`src/rtl/mole_light_scheduler.sv`:
```
// rtl/mole_light_scheduler.sv - whack-a-mole light scheduler with LFSR picks, hit/miss detection and score counters
module mole_light_scheduler #(
    parameter int                N_LIGHTS = 9,
    parameter int                TIMER_W  = 28,
    parameter int                LFSR_W   = 16,
    parameter logic [LFSR_W-1:0] SEED     = 16'h0001,
    parameter int                CNT_W    = 8,
    parameter int                POS_W    = 4
) (
    input  logic                clk,
    input  logic                reset,
    input  logic                start,
    input  logic                load_seed,
    input  logic [LFSR_W-1:0]   seed,
    input  logic [TIMER_W-1:0]  on_time,
    input  logic [TIMER_W-1:0]  gap_time,
    input  logic [N_LIGHTS-1:0] buttons,
    output logic [N_LIGHTS-1:0] lights,
    output logic [POS_W-1:0]    position,
    output logic                hit,
    output logic                miss,
    output logic                active,
    output logic [CNT_W-1:0]    hit_count,
    output logic [CNT_W-1:0]    miss_count
);

    localparam logic [1:0] S_IDLE = 2'd0;
    localparam logic [1:0] S_GAP  = 2'd1;
    localparam logic [1:0] S_ON   = 2'd2;

    localparam logic [N_LIGHTS-1:0] LIGHT_ONE = {{(N_LIGHTS-1){1'b0}}, 1'b1};
    localparam logic [POS_W-1:0]    LAST_POS  = POS_W'(N_LIGHTS - 1);
    localparam logic [CNT_W-1:0]    CNT_MAX   = '1;

    logic [1:0]          state;
    logic [TIMER_W-1:0]  cnt;
    logic [LFSR_W-1:0]   lfsr;
    logic [N_LIGHTS-1:0] buttons_q;
    logic                have_pick;

    logic                feedback;
    logic [N_LIGHTS-1:0] rise;
    logic                hit_now;
    logic [POS_W-1:0]    raw;
    logic [POS_W-1:0]    raw_next;
    logic [POS_W-1:0]    pick;

    assign active = (state != S_IDLE);

    // Taps for x^16+x^14+x^13+x^11+1 in a left-shifting Fibonacci register
    assign feedback = lfsr[LFSR_W-1] ^ lfsr[LFSR_W-3] ^ lfsr[LFSR_W-4] ^ lfsr[LFSR_W-6];

    // Only a fresh press on the lit position counts; held or foreign buttons are ignored
    assign rise    = buttons & ~buttons_q;
    assign hit_now = rise[position];

    // Position choice: low LFSR byte folded onto the board, bumped by one to avoid an immediate repeat
    always_comb begin
        raw      = POS_W'(lfsr[7:0] % 8'(N_LIGHTS));
        raw_next = (raw == LAST_POS) ? '0 : raw + 1'b1;
        pick     = (have_pick && (raw == position)) ? raw_next : raw;
    end

    // Random source free-runs in every state; a zero seed would lock it up, so fall back to SEED
    always_ff @(posedge clk or negedge reset) begin
        if (!reset) begin
            lfsr <= SEED;
        end else if (load_seed) begin
            lfsr <= (seed == '0) ? SEED : seed;
        end else begin
            lfsr <= {lfsr[LFSR_W-2:0], feedback};
        end
    end

    // Previous button levels for rising-edge detection
    always_ff @(posedge clk or negedge reset) begin
        if (!reset) begin
            buttons_q <= '0;
        end else begin
            buttons_q <= buttons;
        end
    end

    // Game sequencer: IDLE -> GAP -> ON -> GAP ..., with start low forcing a silent return to IDLE
    always_ff @(posedge clk or negedge reset) begin
        if (!reset) begin
            state      <= S_IDLE;
            cnt        <= '0;
            lights     <= '0;
            position   <= '0;
            have_pick  <= 1'b0;
            hit        <= 1'b0;
            miss       <= 1'b0;
            hit_count  <= '0;
            miss_count <= '0;
        end else begin
            hit  <= 1'b0;
            miss <= 1'b0;
            if (!start) begin
                state     <= S_IDLE;
                lights    <= '0;
                have_pick <= 1'b0;
            end else begin
                case (state)
                    S_IDLE: begin
                        lights     <= '0;
                        have_pick  <= 1'b0;
                        state      <= S_GAP;
                        cnt        <= gap_time;
                        hit_count  <= '0;
                        miss_count <= '0;
                    end
                    S_GAP: begin
                        if (cnt != '0) begin
                            cnt <= cnt - 1'b1;
                        end else begin
                            state     <= S_ON;
                            lights    <= LIGHT_ONE << pick;
                            position  <= pick;
                            have_pick <= 1'b1;
                            cnt       <= on_time;
                        end
                    end
                    S_ON: begin
                        if (hit_now) begin
                            hit    <= 1'b1;
                            lights <= '0;
                            state  <= S_GAP;
                            cnt    <= gap_time;
                            if (hit_count != CNT_MAX) begin
                                hit_count <= hit_count + 1'b1;
                            end
                        end else if (cnt == '0) begin
                            miss   <= 1'b1;
                            lights <= '0;
                            state  <= S_GAP;
                            cnt    <= gap_time;
                            if (miss_count != CNT_MAX) begin
                                miss_count <= miss_count + 1'b1;
                            end
                        end else begin
                            cnt <= cnt - 1'b1;
                        end
                    end
                    default: begin
                        state  <= S_IDLE;
                        lights <= '0;
                    end
                endcase
            end
        end
    end

endmodule
```
`config.mk`:
```
export PLATFORM = asap7
export DESIGN_NAME = mole_light_scheduler
export DESIGN_NICKNAME = d
export VERILOG_FILES = /design/src/rtl/mole_light_scheduler.sv
export SDC_FILE = /design/constraint.sdc
export NUM_CORES = 1
export LEC_CHECK = 0
export BUFFER_PORTS_ARGS = -buffer_cell BUFx3_ASAP7_75t_R
export CORE_ASPECT_RATIO = 0.7
export CORE_MARGIN = 1
export CORE_UTILIZATION = 52
export CORNER = BC
export DETAILED_ROUTE_END_ITERATION = 12
export GPL_ROUTABILITY_DRIVEN = 0
export PLACE_DENSITY = 0.79
export SYNTH_ARGS = -nofsm -noshare
export SYNTH_HDL_FRONTEND = slang
export SYNTH_SLANG_ARGS = --single-unit
```
`constraint.sdc`:
```
# times in ps, capacitances in fF
create_clock -name clk -period 350 [get_ports clk]
set_input_delay 35 -clock clk [delete_from_list [all_inputs] [get_ports clk]]
set_output_delay 35 -clock clk [all_outputs]
set_load 3 [all_outputs]
```
# Word-level counts from Yosys, hierarchy flattened
# Cells that the tools add are included.
[classes]
reduce_logical = 14
n_eq_ne = 14
n_shift = 1
add_sub_neg = 4
n_bitwise = 6
div_mod_pow = 1
n_mul = 0
mux = 37
magnitude_cmp = 1
[ops]
columns = ["operator", "n"]
rows = [
  ["$mux W28", 3],
  ["$pmux W28 S3", 1],
  ["$mux W8", 5],
  ["$mux W9", 4],
  ["$mux W16", 2],
  ["$pmux W8 S2", 2],
  ["$logic_not A28 Y1", 1],
  ["$reduce_bool A28 Y1", 1],
  ["$sub A28 B1 Y28 const B", 1],
  ["$pmux W9 S2", 1],
  ["$add A8 B1 Y8 const B", 2],
  ["$logic_not A16 Y1", 1],
  ["$ne A8 B8 Y1 const B", 2],
  ["$mux W1", 10],
  ["$ne A2 B2 Y1 const B", 5],
  ["$and A9 B9 Y9", 1],
  ["$not A9 Y9", 1],
  ["$shl A1 B4 Y9 const A", 1],
  ["$mod A8 B4 Y8 const B", 1],
  ["$mux W2", 4],
  ["$mux W4", 2],
  ["$pmux W2 S3", 1],
  ["$reduce_and A2 Y1", 3],
  ["$lt A4 B5 Y1 const B", 1],
  ["19 further kinds", 22],
]
[totals]
mem_bits_ro = 0
output_inout_bits = 32
wordCells = 89
in_bits = 85
latch_bits = 0
regBits = 87
memories = 0
mem_bits_rw = 0

# Logic depth before layout (Yosys ltp)
# Gate-level depths: netlist of the first run.
[depth]
ltp_word = 8
depth_mapped = 14
mapped_depth_nobuf = 13

# Least setup slack after synthesis of the first run
# Ideal clock, no wire load.
[synth_path]
kind = "register to register"
from = "reg lfsr[7]"
to = "reg lights[0]"
arrival_ps = 383.4
setup_time_ps = 14.9
path_stages_with_launch = 15
period_less_slack_ps = 398.3
path_buffers = 1
slack_ps = -48.3
required_ps = 335.1
cell_sequence = "DFFASRHQNx1 > BUFx6f > AND2x4 > AO22x1 > AO33x2 > AO21x1 > OR4x1 > AND2x4 > AO21x2 > XNOR2x1 > XNOR2x1 > OR4x1 > XOR2x2 > AND4x2 > AO32x1"
[synth_via]
elab_chain_cells = 8
elab_cells_between_ends = 11
[synth_lines]
columns = ["element", "line_no", "source"]
rows = [
  ["from (decl)", "37", "logic [LFSR_W-1:0] lfsr;"],
  ["from (signal assigned)", "69", "lfsr <= (seed == '0) ? SEED : seed;"],
  ["from (signal assigned)", "71", "lfsr <= {lfsr[LFSR_W-2:0], feedback};"],
  ["$mod A8 B4 Y8 (*)", "59", "raw = POS_W'(lfsr[7:0] % 8'(N_LIGHTS));"],
  ["$add A4 B1 Y4 (tied with other cells)", "60", "raw_next = (raw == LAST_POS) ? '0 : raw + 1'b1;"],
  ["$mux W4 / $logic_and A1 B1 Y1 (equally long branches)", "60, 61", ""],
  ["$mux W4 (*)", "61", "pick = (have_pick && (raw == position)) ? raw_next : raw;"],
  ["$shl A1 B4 Y9 (*)", "118", "lights <= LIGHT_ONE << pick;"],
  ["$mux W9 (*)", "114", "if (cnt != '0) begin"],
  ["$pmux W9 S2 (*)", "104", "case (state)"],
  ["$mux W9 (*)", "99", "if (!start) begin"],
  ["to (signal assigned)", "118", ""],
  ["to (decl)", "18", "output logic [N_LIGHTS-1:0] lights,"],
]
# Mark *: on every way between the ends. The rest lies on a longest branch, timed or not. The select of a mux whose other input is x is not followed.
# A chain may end at the register's enable or synchronous reset.

# Final worst setup path of the first run
[layout_path]
from = "reg lfsr[5]"
to = "reg lights[0]"
# The elaborated chain is that of the path after synthesis.

==> impl_metrics.json, run 1 <==
{
  "dr_wl_m3_um": 1069,
  "wl_per_cell_um": 2.102,
  "syn_to_final_growth_pct": 28.66,
  "start_util": 0.5364,
  "max-slew-margin-rel": 0.5123,
  "yosys-top-cells-count": "DFFASRHQNx1 (87), AO21x1 (83), INVx1 (73), OA21x2 (62), AND3x1 (47)",
  "finalSetupViolCount": 13,
  "viasPerCell": 7.546,
  "end_kind": "register",
  "postLayoutSetupSlackWorst_ps": -43.95,
  "postRouteWirelength_um": 2237,
  "ctsHtreeMaxLevel": 3,
  "cts_root_buf": "BUFx4",
  "diodes": 0,
  "rsz0062_at_grt": "yes",
  "path_clk_slew_ps": 20,
  "finalMaxSlewViolations": 0,
  "synthCells": 688,
  "hold_viol_final": 0,
  "leakagePower_nw": 66.70,
  "cp.required_ps": 385,
  "nNetsFinal": 1064,
  "status": "complete, but fails checks",
  "grt_max_degree": 43,
  "crit_type": "reg -> reg",
  "ant_nets": 0,
  "whs_endpoint": "cnt[21]",
  "vias": 8029,
  "firstDrtPassIters": 4,
  "violations": "setup timing",
  "maxCapViolations": 0,
  "fill_cells": 849,
  "cp_top_family": "simple AND/OR/NAND/NOR gates",
  "synth-seq-cells": 87,
  "die_h_um": 13.11,
  "synthFlopType": "DFFASRHQNx1",
  "grt_overflow": 0,
  "cp_slowest_cell": "DFFASRHQNx1",
  "r2r_cells": 14,
  "port_buffers": 116,
  "hold_class": "in -> reg",
  "hold_depth": 3,
  "yosys-top-cells-area": "DFFASRHQNx1 (36%), AO21x1 (7.9%), OA21x2 (6.9%)",
  "clock_latency_ps": 49,
  "rrSetupSlack_ps": -44,
  "yosysMostFrequentCell": "DFFASRHQNx1",
  "fin_skew_ps": 3.670,
  "min_from": "gap_time[21]",
  "pwr_density_cell_nw_per_um2": 12760,
  "wl_m4_um": 311,
  "ir_drop_mv": 5.615,
  "cpPeakStageDelay_ps": 58,
  "stdcell_count": 1064,
  "rows": 40,
  "numCtsBuffers": 9,
  "synth_top_area_frac": 0.3598,
  "coreArea_um2": 170.9,
  "cp_num_buf_inv": 2,
  "grt_pass1_vias": 7381,
  "drt-m2-wl_um": 797,
  "yosys_warnings": 1,
  "post-synth-top-area-cell": "DFFASRHQNx1",
  "syn_area_um2": 91.66,
  "critPathLaunchType": "register",
  "die-area_um2": 234.2,
  "finalCoreUtilization": 0.6902,
  "crit_arrival_ps": 429,
  "path_max_fanout": 5,
  "grtUsageTotal": 0.1167,
  "grt_first_pass_wirelength_um": 3565,
  "crit_path_cell_trace": "BUFx3, XOR2x2, INVx1, OA21x2, AO221x1, OR4x1, AND2x4, AO21x2, XNOR2x1, XNOR2x1, OR4x1, XOR2x2, AND4x2, AO32x1",
  "synthArstFlopShare": 1.000,
  "fin_crit_sh": 1.126,
  "num_io_pins": 117,
  "reg2reg_from": "lfsr[5]",
  "cts_buffer_depth": 2,
  "drive_gt1_frac": 0.4350,
  "drt-initial-drc-count": 197,
  "avgSynthCellArea_um2": 0.1332,
  "path_depth": 14,
  "fmax_mhz": 2538,
  "die_w_um": 17.87,
  "dp_cells": 998,
  "clock-sinks": 87,
  "tightestPinTransition_ps": 156.1,
  "r2r-end": "lights[0]",
  "yosysUniqueCellTypes": 42,
  "dp_hpwl_um": 1670,
  "drc": 0,
  "finalCriticalPeriod_ps": 393.9,
  "ys_seq_area_frac": 0.3598,
  "cts_tree": "done"
}
[state kept, by name (all words and copies together), names as in the netlist]
register    cells
lfsr           16
miss            1
lights          9
buttons_q       9
cnt            28
miss_count      8
hit_count       8
have_pick       1
position        4
state           2
hit             1
[layout make-up]
class / count / area (um^2) / share of cell area
clock buffers: 13 / 1.735 / 0.01471
clock inverters: 3 / 0.2624 / 0.002225
inverters: 75 / 3.353 / 0.02843
multi-input cells: 487 / 53.23 / 0.4514
flip-flops and latches: 87 / 32.98 / 0.2796
well taps: 80 / 2.333 / 0.01978
tie cells: 87 / 3.805 / 0.03227
repair buffers: 232 / 20.24 / 0.1716
[cells by family after synthesis]
logic type,share of synthesized area
buf+inv,0.06840
xor+xnor,0.05647
other cells,0.0004772
flops,0.3598
compound gates,0.3089
fa+ha+maj,0.001432
simple gates,0.2045
[worst min-delay path, delay by kind of cell]
kind | cells | cell delay [ps]
buffers and inverters | 1 | 10
AOI/OAI and AO/OA | 2 | 20
[per-stage QoR]
stage	total power, mW	hold WS (ps)	setup TNS, ps	setup slack, ps	area [um^2]
detailed placement	1.217	35.87	-405.9	-39.78	111.5
CTS	1.493	0.6936	-417.1	-41.72	116.4
floorplan	1.044	9.208	-437.2	-45.79	95.91
global route	1.552	0.2042	-528.5	-48.36	117.9
global placement	1.202	35.82	-311.4	-32.48	111.5
finish	1.505	3.981	-439.9	-43.95	117.9
[placed cells by master, fill, tap and decap left out, types with 5 or more instances in the layout]
master	synthesis	layout
OR5x1	5	5
AND4x1	10	8
INVx1	73	70
OR2x2	6	6
BUFx6f	2	8
AOI21x1	8	8
XOR2x2	7	7
OA211x2	11	11
BUFx2	33	36
OR3x1	20	19
AO21x1	83	81
INVx2	2	5
OR4x1	8	8
XNOR2x2	22	22
DFFASRHQNx1	87	87
BUFx3	3	188
AO22x1	5	5
NAND2x1	41	38
TIEHIx1	1	87
AND3x1	47	43
NOR2x1	22	22
AO31x2	8	8
AND2x2	36	34
OA21x2	62	62
AO221x1	24	24
OAI21x1	16	16
AO32x1	19	19
BUFx4	0	9
[layer usage]
layer  share of wire  GRT usage
M2              0.36     0.2765
M3              0.48     0.2310
M4              0.14    0.04393
M5             0.026    0.02121
M6                 0          0
M7                 0          0
[report_power, final]
part	switching [mW]	internal [mW]
clock	0.134	0.131
sequential	0.0796	0.373
combinational	0.355	0.434
total	0.568	0.938
[worst max path at each step]
stage / end / slack, ps / startpoint
4_1_cts: lights[0] / -42 / lfsr[7]
3_5_place_dp: lights[6] / -40 / lfsr[4]
3_3_place_gp: lights[0] / -32 / lfsr[7]
5_1_grt: lights[0] / -48 / lfsr[7]
6_report: lights[0] / -44 / lfsr[5]
2_1_floorplan: lights[0] / -46 / lfsr[6]
[repair_timing]
item                                   CTS  global route
hold buffers                            34             1
cloned                                   0             1
setup buffers                            2            12
setup endpoints to repair               14            33
endpoints found under the hold margin   33             1
gates resized for setup                  4             9
pin swaps                               14            18
Note: power is estimated with default switching activity, not from simulation.
==> run 2: changes to the inputs <==
--- a/config.mk
+++ b/config.mk
@@ -13,6 +13,7 @@
 export DETAILED_ROUTE_END_ITERATION = 12
 export GPL_ROUTABILITY_DRIVEN = 0
 export PLACE_DENSITY = 0.79
+export RECOVER_POWER = 50
 export SYNTH_ARGS = -nofsm -noshare
 export SYNTH_HDL_FRONTEND = slang
 export SYNTH_SLANG_ARGS = --single-unit
==> run 2 against run 1 <==
Against the previous run:
- the flow still finishes with violations (setup timing)
- hold slack better by 0.069 ps
- via count about the same
- critical path depth unchanged
- cell count is the same
- global-route usage unchanged
- core utilization shrank 0.10 points
- combinational power about the same
- sequential share of layout area is essentially flat
- routed wire length about the same
- non-clock buffer count stayed put
- maximum frequency is essentially flat
- power about the same
- largest cell class unchanged
==> impl_metrics.json, run 2 (synthesized netlist as in run 1, its figures left out) <==
{
  "viasPerCell": 7.551,
  "crit_path_cell_trace": "BUFx3, BUFx3, OR3x1, AO32x1, AND2x2, AO32x1, AND2x4, AO21x2, XNOR2x1, XNOR2x1, OR4x1, XOR2x2, AND4x2, AO32x1",
  "fmax_mhz": 2539,
  "finalMaxSlewViolations": 0,
  "ant_nets": 0,
  "drive_gt1_frac": 0.4350,
  "max-slew-margin-rel": 0.5065,
  "layout_common_cells": "BUFx3 (176), DFFASRHQNx1 (87), TIEHIx1 (87), AO21x1 (81), INVx1 (70)",
  "path_clk_slew_ps": 20,
  "largest_register": "cnt",
  "grt_max_degree": 43,
  "grt_pass1_vias": 7381,
  "firstDrtPassIters": 4,
  "num_io_pins": 117,
  "power_switching_share": 0.3778,
  "r2r_cells": 14,
  "die-area_um2": 234.2,
  "hold_depth": 3,
  "vias": 8034,
  "start_util": 0.5364,
  "ctsHtreeMaxLevel": 3,
  "cts_buffer_depth": 2,
  "post-place-ws_ps": -39.78,
  "critPathLaunchType": "register",
  "reg_top3": "cnt x28, lfsr x16",
  "whs_endpoint": "cnt[21]",
  "cts_tree": "done",
  "rows": 40,
  "tightestPinTransition_ps": 157.9,
  "crit_arrival_ps": 429,
  "maxCapViolations": 0,
  "min_from": "gap_time[21]",
  "crit_type": "reg -> reg",
  "p_seq_frac": 0.301,
  "largest_register_ffs": 28,
  "grt_overflow": 0,
  "cp_slowest_cell": "DFFASRHQNx1",
  "postRouteWirelength_um": 2235,
  "diodes": 0,
  "die_w_um": 17.87,
  "cp_common_cell": "AO32x1",
  "rsz0062_at_grt": "yes",
  "clock_latency_ps": 49,
  "hold_class": "in -> reg",
  "clock-sinks": 87,
  "coreArea_um2": 170.9,
  "dp_hpwl_um": 1670,
  "port_buffers": 116,
  "status": "complete, but fails checks",
  "path_max_fanout": 6,
  "postLayoutSetupSlackWorst_ps": -43.90,
  "grtUsageTotal": 0.1167,
  "reg2reg_from": "lfsr[7]",
  "rrSetupSlack_ps": -44,
  "pwr-share-clk": 0.176,
  "fin_skew_ps": 3.616,
  "hold_viol_final": 0,
  "syn_to_final_growth_pct": 28.47,
  "leakagePower_nw": 66.44,
  "internal_power_mw": 0.9367,
  "grt_first_pass_wirelength_um": 3565,
  "wl_per_cell_um": 2.101,
  "die_h_um": 13.11,
  "cts_root_buf": "BUFx4",
  "pwr_density_cell_nw_per_um2": 12780,
  "finalCriticalPeriod_ps": 393.9,
  "drc": 0,
  "end_kind": "register",
  "drt-initial-drc-count": 206,
  "nNetsFinal": 1064,
  "violations": "setup timing",
  "dpl-instance-area_um2": 111.5,
  "p_switching_mw": 0.5688,
  "cp.required_ps": 385,
  "ir_drop_mv": 5.618,
  "numCtsBuffers": 9,
  "finalSetupViolCount": 13,
  "final_area_um2": 117.8,
  "r2r-end": "lights[0]",
  "layout.cells.most_common": "BUFx3",
  "power_frac_comb": 0.523,
  "cpPeakStageDelay_ps": 52,
  "fin_crit_sh": 1.125
}
==> run 2: cell types whose count changed in the layout (fill, tap and decap cells not counted) <==
cell | before | now
BUFx3 | 188 | 176
BUFx2 | 36 | 48
==> run 2: metrics by stage <==
| stage | power, mW | hold WS [ps] | setup TNS (ps) | util | std cells |
|---|---|---|---|---|---|
| 6_report | 1.506 | 4.049 | -439.7 | 0.6892 | 1064 |
| 5_1_grt | 1.551 | 0.2042 | -528.5 | 0.6892 | 1064 |
| 4_1_cts | 1.493 | 0.6936 | -417.1 | 0.6811 | 1050 |
| 3_5_place_dp | 1.217 | 35.87 | -405.9 | 0.6526 | 998 |
| 3_3_place_gp | 1.202 | 35.82 | -311.4 | 0.6526 | 998 |
| 2_1_floorplan | 1.044 | 9.208 | -437.2 | - | 774 |
==> run 2: power groups by stage <==
stage,logic (mW),registers (mW),clock network [mW]
floorplan,0.595,0.449,0
global placement,0.745,0.457,0
detailed placement,0.758,0.459,0
CTS,0.775,0.450,0.267
global route,0.816,0.457,0.278
finish,0.788,0.452,0.265
==> run 2: worst max-delay path by stage <==
stage               slack, ps  startpoint         to  cells after the start
global placement          -32     lfsr[7]  lights[0]                     14
floorplan                 -46     lfsr[6]  lights[0]                     13
global route              -48     lfsr[7]  lights[0]                     15
CTS                       -42     lfsr[7]  lights[0]                     14
detailed placement        -40     lfsr[4]  lights[6]                     15
finish                    -44     lfsr[7]  lights[0]                     14
==> run 2: routing by layer <==
layer | GRT usage | wire (um)
M3 | 0.2310 | 1063
M2 | 0.2765 | 800
M5 | 0.02121 | 59
M6 | 0 | 4
M4 | 0.04393 | 308
M7 | 0 | 0
==> run 2: cell type report <==
type	count	area [um^2]
clock buffer	13	1.735
clock inverter	3	0.2624
tie	87	3.805
sequential	87	32.98
fill	857	53.11
multi-input combinational	487	53.23
timing repair buffer	232	20.06
inverter	75	3.353
tap	80	2.333
==> run 2: repair_timing <==
item	in CTS	in global routing
cloned	0	1
endpoints found under the hold margin	33	1
pin swaps	14	18
setup endpoints to repair	14	33
resized for setup	4	9
hold buffers	34	1
setup buffers	2	12
==> run 2: critical path, delay by kind of cell (launching register included) <==
family	cells	cell delay [ps]
buf+inv	2	38
simple gates	5	122
xor+xnor	3	67
compound gates	4	98
flops	1	52
==> run 3: changes to the inputs <==
--- a/config.mk
+++ b/config.mk
@@ -12,7 +12,7 @@
 export CORNER = BC
 export DETAILED_ROUTE_END_ITERATION = 12
 export GPL_ROUTABILITY_DRIVEN = 0
-export PLACE_DENSITY = 0.79
+export PLACE_DENSITY = 0.91
 export RECOVER_POWER = 50
 export SYNTH_ARGS = -nofsm -noshare
 export SYNTH_HDL_FRONTEND = slang
==> run 3 against run 2 <==
Against the previous run:
- the run still ends with setup timing unresolved
- critical endpoint unchanged
- register-to-register slack lost 3 ps
- critical path type unchanged
- clock power down 6%
- cell count decreased by 1.4%
- count of clock-buffer cells in the layout fell by 3
- maximum frequency shrank 0.66%
- global-route usage down 0.21 points
- sequential power hardly changed
- sequential share of layout area rose by 0.23 points
==> impl_metrics.json, run 3 (synthesized netlist as in run 1, its figures left out) <==
{
  "fin_skew_ps": 4.462,
  "p_switching_mw": 0.5839,
  "critPathLaunchType": "register",
  "fill_cells": 806,
  "port_buffers": 116,
  "start_util": 0.5364,
  "path_max_fanout": 6,
  "dp_hpwl_um": 1651,
  "grt_first_pass_wirelength_um": 3490,
  "crit_type": "reg -> reg",
  "grtUsageTotal": 0.1146,
  "end_kind": "register",
  "r2r_cells": 15,
  "die_h_um": 13.11,
  "drc": 0,
  "ir_drop_mv": 6.498,
  "numCtsBuffers": 9,
  "grt_pass1_vias": 7129,
  "p_seq_frac": 0.304,
  "reg_top3": "cnt x28, lfsr x16",
  "status": "complete, but fails checks",
  "cts_root_buf": "BUFx4",
  "layout.cells.most_common": "BUFx3",
  "cts_buffer_depth": 2,
  "drt-initial-drc-count": 185,
  "fin_crit_sh": 1.133,
  "leakagePower_nw": 64.51,
  "layout_common_cells": "BUFx3 (167), DFFASRHQNx1 (87), TIEHIx1 (87), AO21x1 (82), INVx1 (73)",
  "power_frac_comb": 0.527,
  "cp.required_ps": 386,
  "largest_register_ffs": 28,
  "rows": 40,
  "pwr_density_cell_nw_per_um2": 12700,
  "internal_power_mw": 0.8993,
  "finalCriticalPeriod_ps": 396.5,
  "postLayoutSetupSlackWorst_ps": -46.51,
  "final_area_um2": 116.8,
  "diodes": 0,
  "dpl-instance-area_um2": 111.3,
  "viasPerCell": 7.570,
  "die-area_um2": 234.2,
  "vias": 7941,
  "ant_nets": 0,
  "violations": "setup timing",
  "num_io_pins": 117,
  "syn_to_final_growth_pct": 27.41,
  "max-slew-margin-rel": 0.1655,
  "drive_gt1_frac": 0.4211,
  "hold_depth": 3,
  "firstDrtPassIters": 4,
  "finalSetupViolCount": 13,
  "finalMaxSlewViolations": 0,
  "postRouteWirelength_um": 2214,
  "tightestPinTransition_ps": 267.0,
  "path_clk_slew_ps": 24,
  "die_w_um": 17.87,
  "pwr-share-clk": 0.168,
  "largest_register": "cnt",
  "hold_viol_final": 0,
  "crit_arrival_ps": 433,
  "coreArea_um2": 170.9,
  "hold_class": "in -> reg",
  "clock-sinks": 87,
  "grt_overflow": 0,
  "cts_tree": "done",
  "power_switching_share": 0.3937,
  "ctsHtreeMaxLevel": 3,
  "rsz0062_at_grt": "yes",
  "maxCapViolations": 0,
  "wl_per_cell_um": 2.111,
  "clock_latency_ps": 51,
  "grt_max_degree": 60,
  "nNetsFinal": 1049,
  "fmax_mhz": 2522,
  "fin_total_pwr_mw": 1.483
}
run 3: what timing repair did:
action	4_1_cts	5_1_grt
pin swaps	13	11
hold buffers	32	0
hold endpoints to repair	22	0
setup buffers	3	3
gates resized for setup	1	6
endpoints found under the setup margin	13	24
run 3: worst paths after layout:
path | start | slack [ps] | endpoint
max | lfsr[6] | -47 | lights[0]
min | gap_time[21] | 3 | cnt[21]
max reg2reg | lfsr[6] | -47 | lights[0]
min reg2reg | lights[8] | 42 | lights[8]
max in group asynchronous | reset | 196 | state[0]
min in group asynchronous | reset | 6 | lights[5]
run 3: critical path: stages (launching register included):
cell         delay (ps)
DFFASRHQNx1          45
BUFx6f               18
BUFx2                19
BUFx3                16
OR3x1                19
AO21x1               18
NAND2x1              20
OA21x2               24
AO21x1               17
OA21x2               19
XNOR2x2              25
OR3x1                28
OR4x1                32
XOR2x2               26
AND4x2               32
AO32x1               20
run 3: per-stage QoR:
step	std cells	setup slack [ps]	util	hold WS (ps)	setup TNS, ps
floorplan	774	-45.79	-	9.208	-437.2
global placement	995	-32.59	0.6515	35.91	-324.7
detailed placement	995	-40.40	0.6515	36.09	-417.5
CTS	1046	-41.44	0.6817	1.770	-424.5
global route	1049	-50.66	0.6834	1.287	-557.6
finish	1049	-46.51	0.6834	3.203	-493.3
run 3: metal layers:
layer | up-vias | wire, um | global-route usage
M1 | 2924 | - | -
M2 | 4201 | 766 | 0.2825
M3 | 738 | 1019 | 0.2187
M4 | 78 | 372 | 0.04326
M5 | 0 | 55 | 0.01869
M6 | 0 | 0 | 0
M7 | - | 0 | 0
run 3: layout make-up:
class,count,area (um^2),share of cell area
Inverter,75,3.310,0.02834
Multi-Input combinational cell,487,53.22,0.4557
Sequential cell,87,32.98,0.2824
Clock inverter,6,1.298,0.01111
Tie cell,87,3.805,0.03258
Tap cell,80,2.333,0.01997
Timing Repair Buffer,217,18.69,0.1601
Clock buffer,10,1.152,0.009863
run 3: power groups by stage:
| stage | sequential (mW) | combinational (mW) | clock (mW) |
|---|---|---|---|
| finish | 0.452 | 0.782 | 0.250 |
| global route | 0.456 | 0.811 | 0.261 |
| CTS | 0.449 | 0.773 | 0.249 |
| detailed placement | 0.459 | 0.755 | 0 |
| global placement | 0.456 | 0.746 | 0 |
| floorplan | 0.449 | 0.595 | 0 |
